## src/rtl/mem_arbiter_pkg.sv

```systemverilog
// Shared definitions for the unified-memory arbiter: FSM state codes,
// load/store select codes and the default watchdog limit.
package mem_arbiter_pkg;

  // Arbiter FSM state encoding
  localparam logic [1:0] ST_IDLE  = 2'd0;
  localparam logic [1:0] ST_I_ACC = 2'd1;
  localparam logic [1:0] ST_D_ACC = 2'd2;
  localparam logic [1:0] ST_RESP  = 2'd3;

  // D-side access select; matches the control FSM's dmsel encoding
  localparam logic [1:0] DM_LW = 2'b00;
  localparam logic [1:0] DM_LB = 2'b01;
  localparam logic [1:0] DM_SB = 2'b10;
  localparam logic [1:0] DM_SW = 2'b11;

  // Default number of cycles to wait for mready before aborting
  localparam int TIMEOUT_DEFAULT = 15;

  // Word accesses (lw/sw) must be naturally aligned; byte accesses never fault
  function automatic logic dsel_is_word(input logic [1:0] sel);
    return (sel == DM_LW) || (sel == DM_SW);
  endfunction

  // Stores are the codes with the upper bit set
  function automatic logic dsel_is_store(input logic [1:0] sel);
    return sel[1];
  endfunction

endpackage

```

## src/rtl/mem_byte_lane.sv

```systemverilog
// Combinational byte-lane steering: store byte enables / write-data
// replication, and lb byte extraction with sign extension.
module mem_byte_lane
  import mem_arbiter_pkg::*;
(
  input  logic [1:0]  st_lane,
  input  logic [1:0]  st_dsel,
  input  logic [31:0] st_wdata,
  output logic [3:0]  st_be,
  output logic [31:0] st_wdata_out,
  input  logic [1:0]  ld_lane,
  input  logic [31:0] ld_rdata,
  output logic [31:0] ld_byte_sext
);

  logic [7:0] ld_byte;

  // Byte enables and write data for the access being granted
  always_comb begin
    st_be        = 4'b1111;
    st_wdata_out = 32'h0;
    case (st_dsel)
      DM_SB: begin
        // One-hot lane, little-endian (lane 0 = bits 7:0); the byte is
        // replicated so the memory can pick it up from any lane.
        st_be        = 4'b0001 << st_lane;
        st_wdata_out = {4{st_wdata[7:0]}};
      end
      DM_SW: begin
        st_be        = 4'b1111;
        st_wdata_out = st_wdata;
      end
      default: begin
        // Loads read the full word; lb picks its byte afterwards
        st_be        = 4'b1111;
        st_wdata_out = 32'h0;
      end
    endcase
  end

  // Select the addressed byte of the returned word and sign-extend it
  always_comb begin
    ld_byte = 8'h0;
    case (ld_lane)
      2'd0:    ld_byte = ld_rdata[7:0];
      2'd1:    ld_byte = ld_rdata[15:8];
      2'd2:    ld_byte = ld_rdata[23:16];
      default: ld_byte = ld_rdata[31:24];
    endcase
    ld_byte_sext = {{24{ld_byte[7]}}, ld_byte};
  end

endmodule

```

## src/rtl/mem_arbiter.sv

```systemverilog
// Single-port unified memory arbiter shared by instruction fetch (I-side)
// and load/store (D-side). Alternating priority on contention, one access
// in flight, per-access timeout watchdog, one-cycle response pulse.
module mem_arbiter
  import mem_arbiter_pkg::*;
#(
  parameter int AW      = 32,
  parameter int TIMEOUT = TIMEOUT_DEFAULT
) (
  input  logic          clk,
  input  logic          rst,
  input  logic          ireq,
  input  logic [AW-1:0] iaddr,
  output logic          ivalid,
  output logic [31:0]   irdata,
  output logic          ierr,
  input  logic          dreq,
  input  logic [AW-1:0] daddr,
  input  logic [1:0]    dsel,
  input  logic [31:0]   dwdata,
  output logic          dvalid,
  output logic [31:0]   drdata,
  output logic          derr,
  output logic          mreq,
  output logic          mwe,
  output logic [AW-1:0] maddr,
  output logic [31:0]   mwdata,
  output logic [3:0]    mbe,
  input  logic [31:0]   mrdata,
  input  logic          mready
);

  localparam logic [7:0] TIMEOUT_CNT = 8'(TIMEOUT);

  logic [1:0]    state_q,  state_d;
  logic [7:0]    cnt_q,    cnt_d;
  logic          last_d_q, last_d_d;   // 1 when the D-side won the last grant
  logic          side_q,   side_d;     // side being served: 1 = D, 0 = I
  logic [1:0]    dsel_q,   dsel_d;
  logic [1:0]    lane_q,   lane_d;
  logic [AW-1:0] addr_q,   addr_d;
  logic [31:0]   mwdata_q, mwdata_d;
  logic [3:0]    mbe_q,    mbe_d;
  logic          mwe_q,    mwe_d;
  logic [31:0]   irdata_q, irdata_d;
  logic          ierr_q,   ierr_d;
  logic [31:0]   drdata_q, drdata_d;
  logic          derr_q,   derr_d;

  logic          grant_to_d;
  logic [3:0]    lane_be;
  logic [31:0]   lane_wdata;
  logic [31:0]   lb_data;
  logic [31:0]   dload_data;

  mem_byte_lane u_lane (
    .st_lane      (daddr[1:0]),
    .st_dsel      (dsel),
    .st_wdata     (dwdata),
    .st_be        (lane_be),
    .st_wdata_out (lane_wdata),
    .ld_lane      (lane_q),
    .ld_rdata     (mrdata),
    .ld_byte_sext (lb_data)
  );

  // D-side result for a completed access; stores return zero
  always_comb begin
    dload_data = 32'h0;
    case (dsel_q)
      DM_LW:   dload_data = mrdata;
      DM_LB:   dload_data = lb_data;
      default: dload_data = 32'h0;
    endcase
  end

  // Next-state: arbitration, access setup, ready/timeout handling
  always_comb begin
    state_d    = state_q;
    cnt_d      = cnt_q;
    last_d_d   = last_d_q;
    side_d     = side_q;
    dsel_d     = dsel_q;
    lane_d     = lane_q;
    addr_d     = addr_q;
    mwdata_d   = mwdata_q;
    mbe_d      = mbe_q;
    mwe_d      = mwe_q;
    irdata_d   = irdata_q;
    ierr_d     = ierr_q;
    drdata_d   = drdata_q;
    derr_d     = derr_q;
    grant_to_d = 1'b0;

    case (state_q)
      ST_IDLE: begin
        cnt_d = 8'd0;
        if (ireq || dreq) begin
          // On contention serve whichever side did not win last time
          grant_to_d = dreq && (!ireq || !last_d_q);
          last_d_d   = grant_to_d;
          side_d     = grant_to_d;
          if (grant_to_d) begin
            addr_d   = {daddr[AW-1:2], 2'b00};
            dsel_d   = dsel;
            lane_d   = daddr[1:0];
            mwe_d    = dsel_is_store(dsel);
            mbe_d    = lane_be;
            mwdata_d = lane_wdata;
            if (dsel_is_word(dsel) && (daddr[1:0] != 2'b00)) begin
              // Misaligned word access never reaches memory
              state_d  = ST_RESP;
              derr_d   = 1'b1;
              drdata_d = 32'h0;
            end else begin
              state_d = ST_D_ACC;
            end
          end else begin
            addr_d   = {iaddr[AW-1:2], 2'b00};
            dsel_d   = DM_LW;
            lane_d   = 2'b00;
            mwe_d    = 1'b0;
            mbe_d    = 4'b1111;
            mwdata_d = 32'h0;
            if (iaddr[1:0] != 2'b00) begin
              // Fetches are word reads, so they fault the same way
              state_d  = ST_RESP;
              ierr_d   = 1'b1;
              irdata_d = 32'h0;
            end else begin
              state_d = ST_I_ACC;
            end
          end
        end
      end

      ST_I_ACC, ST_D_ACC: begin
        cnt_d = cnt_q + 8'd1;
        // mready wins even on the cycle the watchdog would expire
        if (mready) begin
          state_d = ST_RESP;
          if (state_q == ST_D_ACC) begin
            drdata_d = dload_data;
            derr_d   = 1'b0;
          end else begin
            irdata_d = mrdata;
            ierr_d   = 1'b0;
          end
        end else if (cnt_d == TIMEOUT_CNT) begin
          state_d = ST_RESP;
          if (state_q == ST_D_ACC) begin
            drdata_d = 32'h0;
            derr_d   = 1'b1;
          end else begin
            irdata_d = 32'h0;
            ierr_d   = 1'b1;
          end
        end
      end

      default: begin
        // ST_RESP: single pulse cycle, then back to arbitration
        state_d = ST_IDLE;
        cnt_d   = 8'd0;
      end
    endcase
  end

  // State and datapath registers; reset drops any in-flight access
  always_ff @(posedge clk) begin
    if (rst) begin
      state_q  <= ST_IDLE;
      cnt_q    <= 8'd0;
      last_d_q <= 1'b0;
      side_q   <= 1'b0;
      dsel_q   <= DM_LW;
      lane_q   <= 2'b00;
      addr_q   <= '0;
      mwdata_q <= 32'h0;
      mbe_q    <= 4'b0000;
      mwe_q    <= 1'b0;
      irdata_q <= 32'h0;
      ierr_q   <= 1'b0;
      drdata_q <= 32'h0;
      derr_q   <= 1'b0;
    end else begin
      state_q  <= state_d;
      cnt_q    <= cnt_d;
      last_d_q <= last_d_d;
      side_q   <= side_d;
      dsel_q   <= dsel_d;
      lane_q   <= lane_d;
      addr_q   <= addr_d;
      mwdata_q <= mwdata_d;
      mbe_q    <= mbe_d;
      mwe_q    <= mwe_d;
      irdata_q <= irdata_d;
      ierr_q   <= ierr_d;
      drdata_q <= drdata_d;
      derr_q   <= derr_d;
    end
  end

  assign mreq   = (state_q == ST_I_ACC) || (state_q == ST_D_ACC);
  assign mwe    = mwe_q && (state_q == ST_D_ACC);
  assign maddr  = addr_q;
  assign mwdata = mwdata_q;
  assign mbe    = mbe_q;

  assign ivalid = (state_q == ST_RESP) && !side_q;
  assign dvalid = (state_q == ST_RESP) && side_q;
  assign irdata = irdata_q;
  assign ierr   = ierr_q;
  assign drdata = drdata_q;
  assign derr   = derr_q;

endmodule
```

## config.mk

```make
export PLATFORM = asap7
export DESIGN_NAME = mem_arbiter
export DESIGN_NICKNAME = d
export VERILOG_FILES = /design/src/rtl/mem_arbiter_pkg.sv /design/src/rtl/mem_byte_lane.sv /design/src/rtl/mem_arbiter.sv
export SDC_FILE = /design/constraint.sdc
export NUM_CORES = 1
export LEC_CHECK = 0
export BUFFER_PORTS_ARGS = -buffer_cell BUFx2_ASAP7_75t_R
export CAP_MARGIN = 20
export CORE_MARGIN = 1
export CORE_UTILIZATION = 50
export CORNER = BC
export CTS_BUF_LIST = BUFx16f_ASAP7_75t_R
export CTS_CLUSTER_DIAMETER = 20
export CTS_CLUSTER_SIZE = 12
export DETAILED_ROUTE_END_ITERATION = 7
export PLACE_DENSITY = 0.79
export SLEW_MARGIN = 15
export SYNTH_ARGS = -nofsm -noshare
export SYNTH_HDL_FRONTEND = slang
export SYNTH_SLANG_ARGS = --single-unit
```

## constraint.sdc

```tcl
# times in ps, capacitances in fF
create_clock -name clk -period 275 [get_ports clk]
set_input_delay 55 -clock clk [delete_from_list [all_inputs] [get_ports clk]]
set_output_delay 55 -clock clk [all_outputs]
set_load 1 [all_outputs]
```

== Word-level counts from Yosys, hierarchy flattened ==
Index checks and enable logic that the tools add are counted.
Operators by class
  $add $sub $neg: 1
  multiply operators: 0
  div/mod/pow operators: 0
  order comparisons: 0
  equal/unequal tests: 17
  shift operators: 1
  mux-type cells: 49
  bitwise logic cells: 1
  reduce and logical (&&, ||, !) cells: 24
Operators with widths (count)
  $mux W32: 16
  $pmux W32 S2: 4
  $pmux W8 S3: 1
  $mux W1: 16
  $mux W2: 7
  $ne A2 B2 Y1 const B: 7
  $reduce_and A6 Y1: 2
  $eq A2 B2 Y1 const B: 5
  $add A8 B1 Y8 const B: 1
  $eq A8 B4 Y1 const B: 1
  $logic_not A2 Y1: 4
  $mux W4: 2
  $eq A2 B1 Y1 const B: 3
  $reduce_bool A2 Y1: 3
  $logic_and A1 B1 Y1: 5
  $logic_or A1 B1 Y1: 4
  $pmux W1 S2: 2
  $pmux W2 S2: 1
  $reduce_and A2 Y1: 2
  $reduce_or A2 Y1: 2
  $shl A1 B2 Y4 const A: 1
  $ne A3 B3 Y1 const B: 1
  $logic_not A1 Y1: 2
  $not A1 Y1: 1
Word-level totals
  register bits: 150
  latch bits: 0
  bits in writable memories: 0
  bits in read-only memories: 0
  bits of input ports: 135
  output and inout bits: 138
  word-level logic and storage cells: 106
  memories kept: 0

== Longest topological paths before layout ==
Gate-level depths: netlist of run 1.
  word-level depth: 7
  gate-level depth with buffers: 9
  depth with buffers taken out: 6

== By module ==
Synthesis of run 1 repeated with hierarchy kept, for this count alone.
Unflattened totals
  cell total of the unflattened synthesis: 1132
  area, all modules: 130.374 um2
By module, submodules not included
  mem_arbiter: instances 1, cells each 969, area each 116.042 um2, sequential area each 42.865 um2
  mem_byte_lane: instances 1, cells each 163, area each 14.332 um2, sequential area each 0.000 um2

== Worst setup path after synthesis of run 1 ==
OpenSTA, ideal clock, no wires.
  path kind: input -> register
  from: in dsel[1]
  to: reg drdata_q[10], in the netlist drdata[10]
  library setup time: 13.0 ps
  arrival: 210.6 ps
  data required time: 262.0 ps
  path slack: 51.3 ps
  stages on the path: 9
  path buffers: 4
  path through: BUFx3 XNOR2x1 AO21x1 OA211x2 BUFx3 AND4x1 BUFx6f BUFx12f AOI221x1
On the way
  longest elaborated chain between the ends: 5
  elaborated cells on any way between the ends: 6
  those cells by class: eq/ne: 2; reduce/logical: 4
RTL lines
  from (decl): line mem_arbiter.sv:19  | input logic [1:0] dsel,
  $eq A2 B2 Y1 / $logic_not A2 Y1 (equally long branches): line mem_arbiter_pkg.sv:22  | return (sel == DM_LW) || (sel == DM_SW);
  $logic_or A1 B1 Y1 *: line mem_arbiter_pkg.sv:22
  $logic_and A1 B1 Y1 *: line mem_arbiter.sv:110  | if (dsel_is_word(dsel) && (daddr[1:0] != 2'b00)) begin
  $ne A2 B2 Y1 (no line) *
  $reduce_and A6 Y1 (no line) *
  to (signal assigned): line mem_arbiter.sv:199  | drdata_q <= drdata_d;
  to (decl): line mem_arbiter.sv:47  | logic [31:0] drdata_q, drdata_d;
Mark *: on every way between the ends. The rest lies on a longest branch, timed or not.
A chain may end at the register's enable or synchronous reset.

== Worst setup path after layout of run 1 ==
  from: reg state_q[1]
  to: reg drdata_q[7], in the netlist drdata[7]
On the way
  longest elaborated chain between the ends: 4
  elaborated cells on any way between the ends: 12
  those cells by class: eq/ne: 7; mux: 1; reduce/logical: 4
RTL lines
  from (decl): line mem_arbiter.sv:35  | logic [1:0] state_q, state_d;
  from (signal assigned): line mem_arbiter.sv:187  | state_q <= state_d;
  $eq A2 B1 Y1 / $eq A2 B2 Y1 (equally long branches): line mem_arbiter.sv:95, mem_arbiter.sv:142, mem_arbiter.sv:151
  $reduce_or A2 Y1: line mem_arbiter.sv:95  | case (state_q)
  $ne A3 B3 Y1 (no line) (tied with other cells)
  $reduce_and A6 Y1 (no line)
Parallel ways exist; a longest one is shown, timed or not.

==> flow_summary.yaml, run 1 <==
clock_tree:
  clockBufferDepth: 2
  worstSkewPairLatency_ps: 51
  cts_hold_buf: 0
  cts_max_level: 4
  cts_resized: 0
  clock-root-buffer: "BUFx16f"
  numClockSinks: 147
  cts_buffers: 17
  cts_setup_buffers: 0
  clk_pin_slew_ps: 10
  cts_tree: "done"
logic_synthesis:
  synth_top_flop_cell: "DFFHQNx1"
  syn-cell-area_sq_um: 110.5
  ys_async_sr_fraction_pct: 0
  netlist_top_cells_area: "DFFHQNx1 (39%), AND2x2 (8.2%), INVx1 (6.7%)"
  synth_top_area_share_pct: 38.78
  ys_warn_count: 1
  ys_types: 31
  synth.largest_area_cell: "DFFHQNx1"
  syn_inst: 902
  synth_seq_cells: 147
  synth_seq_area_share_pct: 38.78
  synth.avg_cell_area_sq_um: 0.1226
floorplan:
  start_util_pct: 51.24
  die_area_sq_um: 284.6
  fp.coreArea_sq_um: 215.7
  die_h_um: 16.87
  die_w_um: 16.87
  io_pins: 273
  row_count: 54
timing:
  setup_viol: 0
  min_period_ps: 248.1
  skew_ps: 8.865
  slew_violations: 0
  fin_setup_tns_ps: 0
  finalHoldViolations: 0
  rsz0062_at_grt: "false"
  tightestPinTransition_ps: 156.1
  fin_crit_sh_pct: 90.21
  slew_headroom_pct: 51.20
  timing.fmax_mhz: 4031
final_layout:
  drive_gt1_share_pct: 44.10
  final_cells: 1260
  fin_nets: 1275
  area_growth_pct: 24.36
  area.sequential_sq_um: 42.87
  final_common_cell: "BUFx2"
  diodes: 0
  layout_common_cells: "BUFx2 (270), INVx1 (169), DFFHQNx1 (147)"
  final_cell_area_sq_um: 137.5
  num-fill-cells: 1136
  multi_input_area_sq_um: 54.03
power:
  p_leak_nw: 86.51
  pwr_density_cell_mw_per_mm2: 22790
  finalPower_mw: 3.133
  vdd_drop_max_mv: 11.62
drt:
  ant_nets: 0
  routed_wl_um: 2646
  vias: 8753
  drc: 0
  drt-initial-drc-count: 273
  wl_per_cell_um: 2.100
  firstDrtPassIters: 4
  viasPerCell: 6.947
global_route:
  grt_max_degree: 73
  grt_pass1_wl_um: 4103
  gr-total-overflow: 0
  first_global_vias: 8277
  grt_usage_pct: 11.14
worst_setup_path:
  worstPathCellList: "XNOR2x1 > INVx4 > NAND2x1 > NOR2x1 > NAND2x1 > AOI221x1"
  critPathKind: "reg -> reg"
  required_ps: 317
  start_kind: "flip-flop"
  slowest_stage: "NOR2x1"
  end_kind: "flip-flop"
  crit_path_max_incr_delay_ps: 59
  cp_num_buf_inv: 1
  cp.arrival_ps: 290
  path_common_cell: "NAND2x1"
  crit_family: "simple AND/OR/NAND/NOR gates"
  worstPathMaxFanout: 21
flow_run:
  drv_cap: 0
placed_design:
  place_inst: 1229
  dpl-instance-area_sq_um: 129.5
  port-buffer-count: 270
  gp_congestion: 0.6011
  dp_hpwl_um: 1963
worst_hold_path:
  hold_class: "in -> reg"
status:
  status: "finished clean"
==> path summary, 6_finish.rpt <==
check | cells past startpoint | endpoint | slack, ps | start
worst max-delay path | 6 | drdata[7]$_SDFFE_PP0P_ | 27 | state_q[1]$_SDFFE_PP0P_
worst min-delay path | 3 | irdata[17]$_SDFFE_PP0P_ | 27 | mrdata[17]
worst max register to register | 6 | drdata[7]$_SDFFE_PP0P_ | 27 | state_q[1]$_SDFFE_PP0P_
worst min register to register | 1 | drdata[6]$_SDFFE_PP0P_ | 41 | drdata[6]$_SDFFE_PP0P_
==> area by class of cell <==
cell class	count	area share, %
flip-flops and latches	147	31.18
clock inverters	8	0.4242
clock buffers	23	5.366
repair buffers	292	15.93
inverters	170	5.441
well taps	108	2.291
multi-input cells	510	39.30
tie cells	2	0.06363
==> registers in the layout, summed over array words and instances, names as in the netlist <==
signal   cells
irdata      32
dsel_q       2
lane_q       2
ierr         1
mwdata      32
maddr       30
state_q      2
mbe          4
drdata      32
cnt_q        8
side_q       1
derr         1
==> power breakdown <==
group | internal [mW] | switching, mW | total, mW
sequential | 1.02 | 0.0765 | 1.09
clock | 0.775 | 0.385 | 1.16
combinational | 0.405 | 0.474 | 0.879
==> synth_stat cells (2+ instances only) <==
master / instances
OAI22x1: 24
AND3x1: 21
OR2x2: 7
NOR2x1: 40
XNOR2x1: 2
AOI211x1: 7
AND4x1: 42
XOR2x2: 2
BUFx3: 5
BUFx6f: 4
OA21x2: 9
INVx1: 169
DFFHQNx1: 147
AOI21x1: 24
OR3x1: 51
BUFx2: 63
OA211x2: 52
AO21x1: 46
AND2x2: 104
AOI221x1: 29
BUFx12f: 2
NAND2x1: 37
OA33x2: 7
==> layer usage <==
| layer | vias to the layer above | GRT usage (%) | wire length, um |
|---|---|---|---|
| M7 | - | 0 | 1 |
| M6 | 2 | 0 | 0 |
| M5 | 2 | 4.032 | 156 |
| M4 | 161 | 6.774 | 392 |
| M3 | 624 | 20.06 | 1156 |
| M2 | 4496 | 24.21 | 939 |
| M1 | 3468 | - | - |
==> per-stage QoR <==
step | utilization (%) | worst slack [ps] | hold WS (ps)
floorplan | - | 51.33 | 39.07
global placement | 60.04 | 29.43 | 40.41
detailed placement | 60.04 | 25.41 | 40.64
CTS | 63.73 | 28.36 | 28.98
global route | 63.73 | 13.10 | 30.42
finish | 63.73 | 26.92 | 26.92
==> cells by family (layout without fill, tap and decap cells) <==
| kind of cell | after synthesis | after routing | share of synthesized area [%] |
|---|---|---|---|
| buffers and inverters | 244 | 493 | 12.32 |
| flip-flops | 147 | 147 | 38.78 |
| AO/OA/AOI/OAI | 201 | 201 | 23.48 |
| other | 1 | 2 | 0.03957 |
| AND/OR/NAND/NOR | 305 | 305 | 24.78 |
| XOR/XNOR | 4 | 4 | 0.6067 |
==> worst min-delay path, delay by kind of cell <==
kind | cells | cell delay [ps]
AOI/OAI and AO/OA | 1 | 12
buffers and inverters | 1 | 11
and+or+nand+nor | 1 | 10
No activity file was read; power rests on OpenSTA's default activity.
==> run 2: changes to the inputs <==
Settings changed: ABC_AREA from default to 1, PLACE_DENSITY 0.79 to 0.78.
==> flow_summary.yaml, run 2 <==
status:
  status: "finished clean"
drt:
  wl_m2_um: 997
  dr_wl_m3_um: 1266
  ant_nets: 0
  drc: 0
  wl_per_cell_um: 2.056
  firstDrtPassIters: 4
  wl_m4_um: 442
  highest_layer: "M5"
  drt-initial-drc-count: 167
  vias: 9054
  routed_wl_um: 2806
  viasPerCell: 6.633
worst_setup_path:
  cp.arrival_ps: 294
  reg2reg_to: "drdata[1]$_SDFFE_PP0P_"
  end_kind: "flip-flop"
  timing.reg2reg.setup_slack_ps: 16
  r2r_cells: 10
  required_ps: 311
  worstPathMaxFanout: 18
  start_kind: "flip-flop"
  critPathKind: "reg -> reg"
  reg2reg_from: "cnt_q[1]$_SDFF_PP0_"
final_layout:
  area_growth_pct: 23.03
  diodes: 0
  fin_nets: 1373
  drive_gt1_share_pct: 47.64
  final_common_cell: "BUFx2"
  final_cells: 1365
  layout_common_cells: "BUFx2 (270), INVx1 (170), DFFHQNx1 (147)"
  postLayoutCoreUtil_pct: 62.20
placed_design:
  gp_congestion: 0.5821
  place_inst: 1333
  port-buffer-count: 270
  dp_hpwl_um: 2154
logic_synthesis:
  synth.avg_cell_area_sq_um: 0.1214
  synthTopCellsByCount: "INVx1 (171), DFFHQNx1 (147), AND2x2 (144), AO21x1 (94), OA21x2 (63)"
  synth_seq_cells: 147
  synth_most_common_cell: "INVx1"
  netlist_top_cells_area: "DFFHQNx1 (36%), AND2x2 (10%), AO21x1 (6.8%)"
  synth_seq_area_share_pct: 35.55
  ys_warn_count: 1
  ys_async_sr_fraction_pct: 0
  ys_types: 35
  syn-cell-area_sq_um: 120.6
  syn_inst: 993
  synth_top_flop_cell: "DFFHQNx1"
  synth_top_area_share_pct: 35.55
  synth.largest_area_cell: "DFFHQNx1"
timing:
  timing.fmax_mhz: 3866
  setup_viol: 0
  skew_ps: 8.141
  rsz0062_at_grt: "false"
  fin_crit_sh_pct: 94.06
  slew_headroom_pct: 71.75
  finalHoldViolations: 0
  min_period_ps: 258.7
  slew_violations: 0
  tightestPinTransition_ps: 90.39
  fin_setup_tns_ps: 0
clock_tree:
  cts_setup_buffers: 0
  cts_hold_buf: 0
  cts_max_level: 4
  cts_resized: 0
  cts_buffers: 17
  clk_pin_slew_ps: 10
  cts_tree: "done"
  clockBufferDepth: 2
  numClockSinks: 147
  worstSkewPairLatency_ps: 50
  clock-root-buffer: "BUFx16f"
power:
  finalPower_mw: 3.562
  pwr_density_cell_mw_per_mm2: 24010
  vdd_drop_max_mv: 11.78
  p_leak_nw: 96.09
global_route:
  grt_pass1_wl_um: 4338
  grt_max_degree: 47
  grt_usage_pct: 11.05
  gr-total-overflow: 0
  first_global_vias: 8667
worst_hold_path:
  hold_class: "in -> reg"
  min_delay_worst_endpoint: "mbe[1]$_SDFFE_PP0P_"
  hold_depth: 3
  hold_start: "daddr[1]"
floorplan:
  fp.coreArea_sq_um: 238.5
  die_area_sq_um: 307.3
  start_util_pct: 50.56
  row_count: 57
  die_w_um: 17.53
  die_h_um: 17.53
  io_pins: 273
flow_run:
  drv_cap: 0
[run 2: layer usage]
metal  GRT usage (%)  vias to the layer above
M7                 0                        -
M6                 0                        0
M5             2.510                        0
M4             7.121                      123
M3             20.79                      601
M2             23.96                     4693
M1                 -                     3637
[run 2: cell families after synthesis]
group / synth area share, %
compound gates: 26.13
xor+xnor: 0.2660
other cells: 0.03627
simple gates: 26.65
buf+inv: 11.38
flops: 35.55
[run 2: worst max-delay path by stage]
stage	to	depth (start not counted)	from	slack [ps]
5_1_grt	drdata[30]$_SDFFE_PP0P_	11	cnt_q[1]$_SDFF_PP0_	7
6_report	drdata[1]$_SDFFE_PP0P_	10	cnt_q[1]$_SDFF_PP0_	16
4_1_cts	drdata[19]$_SDFFE_PP0P_	11	cnt_q[1]$_SDFF_PP0_	15
2_1_floorplan	drdata[31]$_SDFFE_PP0P_	12	cnt_q[1]$_SDFF_PP0_	39
3_3_place_gp	drdata[19]$_SDFFE_PP0P_	11	cnt_q[1]$_SDFF_PP0_	25
3_5_place_dp	drdata[19]$_SDFFE_PP0P_	11	cnt_q[1]$_SDFF_PP0_	19
[run 2: report_power, final]
| group | total (mW) | switching, mW | leakage, nW | internal [mW] |
|---|---|---|---|---|
| Sequential | 1.13 | 0.0773 | 23.9 | 1.05 |
| Clock | 1.13 | 0.409 | 7.59 | 0.720 |
| Combinational | 1.30 | 0.669 | 64.6 | 0.636 |
| Total | 3.56 | 1.15 | 96.1 | 2.41 |
[run 2: final cells by class]
cell class              count  area (sq um)
well taps                 114         3.324
clock buffers              21         6.736
multi-input cells         604         64.09
inverters                 173         7.640
flip-flops and latches    147         42.87
clock inverters            11         1.400
fillers                  1225         90.15
repair buffers            293         22.22
tie cells                   2       0.08748
[run 2: metrics by stage]
| step | cell area, sq um | worst slack (ps) | hold WS (ps) |
|---|---|---|---|
| after floorplan | 120.6 | 39.09 | 39.04 |
| after global placement | 140.2 | 25.10 | 40.37 |
| after detailed placement | 140.2 | 19.29 | 40.25 |
| after CTS | 148.4 | 15.50 | 29.89 |
| after global routing | 148.4 | 6.625 | 31.86 |
| final | 148.4 | 16.34 | 33.18 |
[run 2: worst max-delay path, cell delays in order, from the launching register on]
cell      delay, ps
DFFHQNx1         52
NOR2x2           21
NAND2x2          18
OAI21x1          13
NAND2x1          19
NAND2x2           8
OAI21x1          25
NAND3x2          26
BUFx6f           26
AND2x2           22
NOR2x2            7
==> run 3: changes to the inputs <==
Settings changed: PLACE_DENSITY 0.78 to default, PLACE_DENSITY_LB_ADDON from default to 0.25.
==> flow_summary.yaml, run 3 (synthesized netlist as in run 2, its figures left out) <==
status:
  status: "finished clean"
power:
  pwr-share-seq_pct: 32.4
  clkPwrFrac_pct: 30.7
  pwr-share-comb_pct: 36.9
  finalPower_mw: 3.487
  internal_power_mw: 2.337
  p_leak_nw: 94.98
  p_switching_mw: 1.150
  pwr_density_cell_mw_per_mm2: 23650
  switching_share_pct: 32.98
  vdd_drop_max_mv: 11.13
final_layout:
  fin_nets: 1371
  final_cell_area_sq_um: 147.4
  layout_common_cells: "BUFx2 (270), INVx1 (171), DFFHQNx1 (147)"
  drive_gt1_share_pct: 47.48
  postLayoutCoreUtil_pct: 61.81
  num-fill-cells: 1315
  multi_input_area_sq_um: 64.09
  area.sequential_sq_um: 42.87
  diodes: 0
  area_growth_pct: 22.26
  final_common_cell: "BUFx2"
drt:
  vias: 9020
  drc: 0
  drt-initial-drc-count: 189
  ant_nets: 0
  firstDrtPassIters: 4
  routed_wl_um: 2774
  wl_per_cell_um: 2.035
  viasPerCell: 6.618
clock_tree:
  clk_pin_slew_ps: 10
  clock-root-buffer: "BUFx16f"
  numClockSinks: 147
  cts_resized: 0
  clockBufferDepth: 2
  worstSkewPairLatency_ps: 50
  cts_max_level: 4
  cts_tree: "done"
  cts_setup_buffers: 0
  cts_buffers: 17
  cts_hold_buf: 0
worst_setup_path:
  required_ps: 308
  crit_path_max_incr_delay_ps: 50
  start_kind: "flip-flop"
  r2r_cells: 10
  reg2reg_to: "drdata[3]$_SDFFE_PP0P_"
  reg2reg_from: "cnt_q[0]$_SDFF_PP0_"
  worstPathCellList: "NOR2x2 > NAND2x2 > OAI21x1 > NAND2x1 > NAND2x2 > OAI21x1 > NAND3x2 > BUFx3 > AND2x2 > NOR2x2"
  critPathKind: "reg -> reg"
  worstPathMaxFanout: 23
  timing.reg2reg.setup_slack_ps: 20
  slowest_stage: "DFFHQNx1"
  cp.arrival_ps: 288
  end_kind: "flip-flop"
global_route:
  gr-total-overflow: 0
  grt_usage_pct: 10.93
  grt_pass1_wl_um: 4296
  first_global_vias: 8617
  grt_max_degree: 57
worst_hold_path:
  hold_start: "daddr[1]"
  min_delay_worst_endpoint: "mbe[1]$_SDFFE_PP0P_"
  hold_depth: 3
  hold_class: "in -> reg"
placed_design:
  dp_hpwl_um: 2101
  dpl-instance-area_sq_um: 139.8
  gp_congestion: 0.5817
  port-buffer-count: 270
timing:
  timing.fmax_mhz: 3915
  min_period_ps: 255.5
  fin_hold_ws_ps: 33.05
  rsz0062_at_grt: "false"
  finalHoldViolations: 0
  slew_headroom_pct: 72.52
  fin_crit_sh_pct: 92.89
  tightestPinTransition_ps: 87.94
  slew_violations: 0
  setup_viol: 0
  fin_setup_tns_ps: 0
  skew_ps: 9.975
floorplan:
  start_util_pct: 50.56
  fp.coreArea_sq_um: 238.5
  die_w_um: 17.53
  io_pins: 273
  row_count: 57
  die_area_sq_um: 307.3
  die_h_um: 17.53
flow_run:
  drv_cap: 0
run 3: cell count changes in the layout (fill, tap and decap cells not counted):
cell / previous run / this run
INVx3: 5 / 3
BUFx16f: 21 / 19
INVx1: 170 / 171
INVx5: 3 / 4
INVx6: 1 / 2
BUFx3: 14 / 17
BUFx6f: 9 / 4
INVx2: 3 / 4
run 3: worst max-delay path by stage:
stage	startpoint	to	slack, ps	depth (start not counted)
3_3_place_gp	cnt_q[1]$_SDFF_PP0_	drdata[1]$_SDFFE_PP0P_	26	10
6_report	cnt_q[0]$_SDFF_PP0_	drdata[3]$_SDFFE_PP0P_	20	10
5_1_grt	cnt_q[1]$_SDFF_PP0_	drdata[3]$_SDFFE_PP0P_	12	10
2_1_floorplan	cnt_q[1]$_SDFF_PP0_	drdata[31]$_SDFFE_PP0P_	39	12
3_5_place_dp	cnt_q[1]$_SDFF_PP0_	drdata[3]$_SDFFE_PP0P_	24	10
4_1_cts	cnt_q[0]$_SDFF_PP0_	drdata[3]$_SDFFE_PP0P_	23	10
run 3: through the flow:
step / cells / setup WS [ps]
after floorplan: 994 / 39.09
after global placement: 1331 / 25.83
after detailed placement: 1331 / 23.91
after CTS: 1363 / 22.89
after global routing: 1363 / 12.41
final: 1363 / 19.54
run 3: critical path, delay by kind of cell, from the launching register on:
kind	cells	cell delay, ps
buf+inv	1	29
compound gates	2	37
simple gates	7	114
flops	1	50
run 3: area by class of cell:
cell class              instances  share of cell area, %
clock inverters                13                  1.068
clock buffers                  19                  4.134
flip-flops and latches        147                  29.07
inverters                     173                  5.182
repair buffers                291                  14.75
multi-input cells             604                  43.47
well taps                     114                  2.255
tie cells                       2                0.05934
run 3: per-layer routing:
metal | routed length (um) | track usage (%) | up-vias
M3 | 1227 | 20.08 | 608
M7 | 0 | 0 | -
M2 | 1023 | 24.26 | 4658
M6 | 0 | 0 | 0
M5 | 103 | 2.576 | 0
M4 | 418 | 6.980 | 121
M1 | - | - | 3633
run 3: power groups by stage:
stage | clock, mW | combinational (mW) | sequential, mW
after global routing | 1.10 | 1.35 | 1.14
final | 1.07 | 1.29 | 1.13
after global placement | 0 | 1.28 | 1.15
after floorplan | 0 | 1.08 | 1.14
after CTS | 1.07 | 1.29 | 1.13
after detailed placement | 0 | 1.29 | 1.15
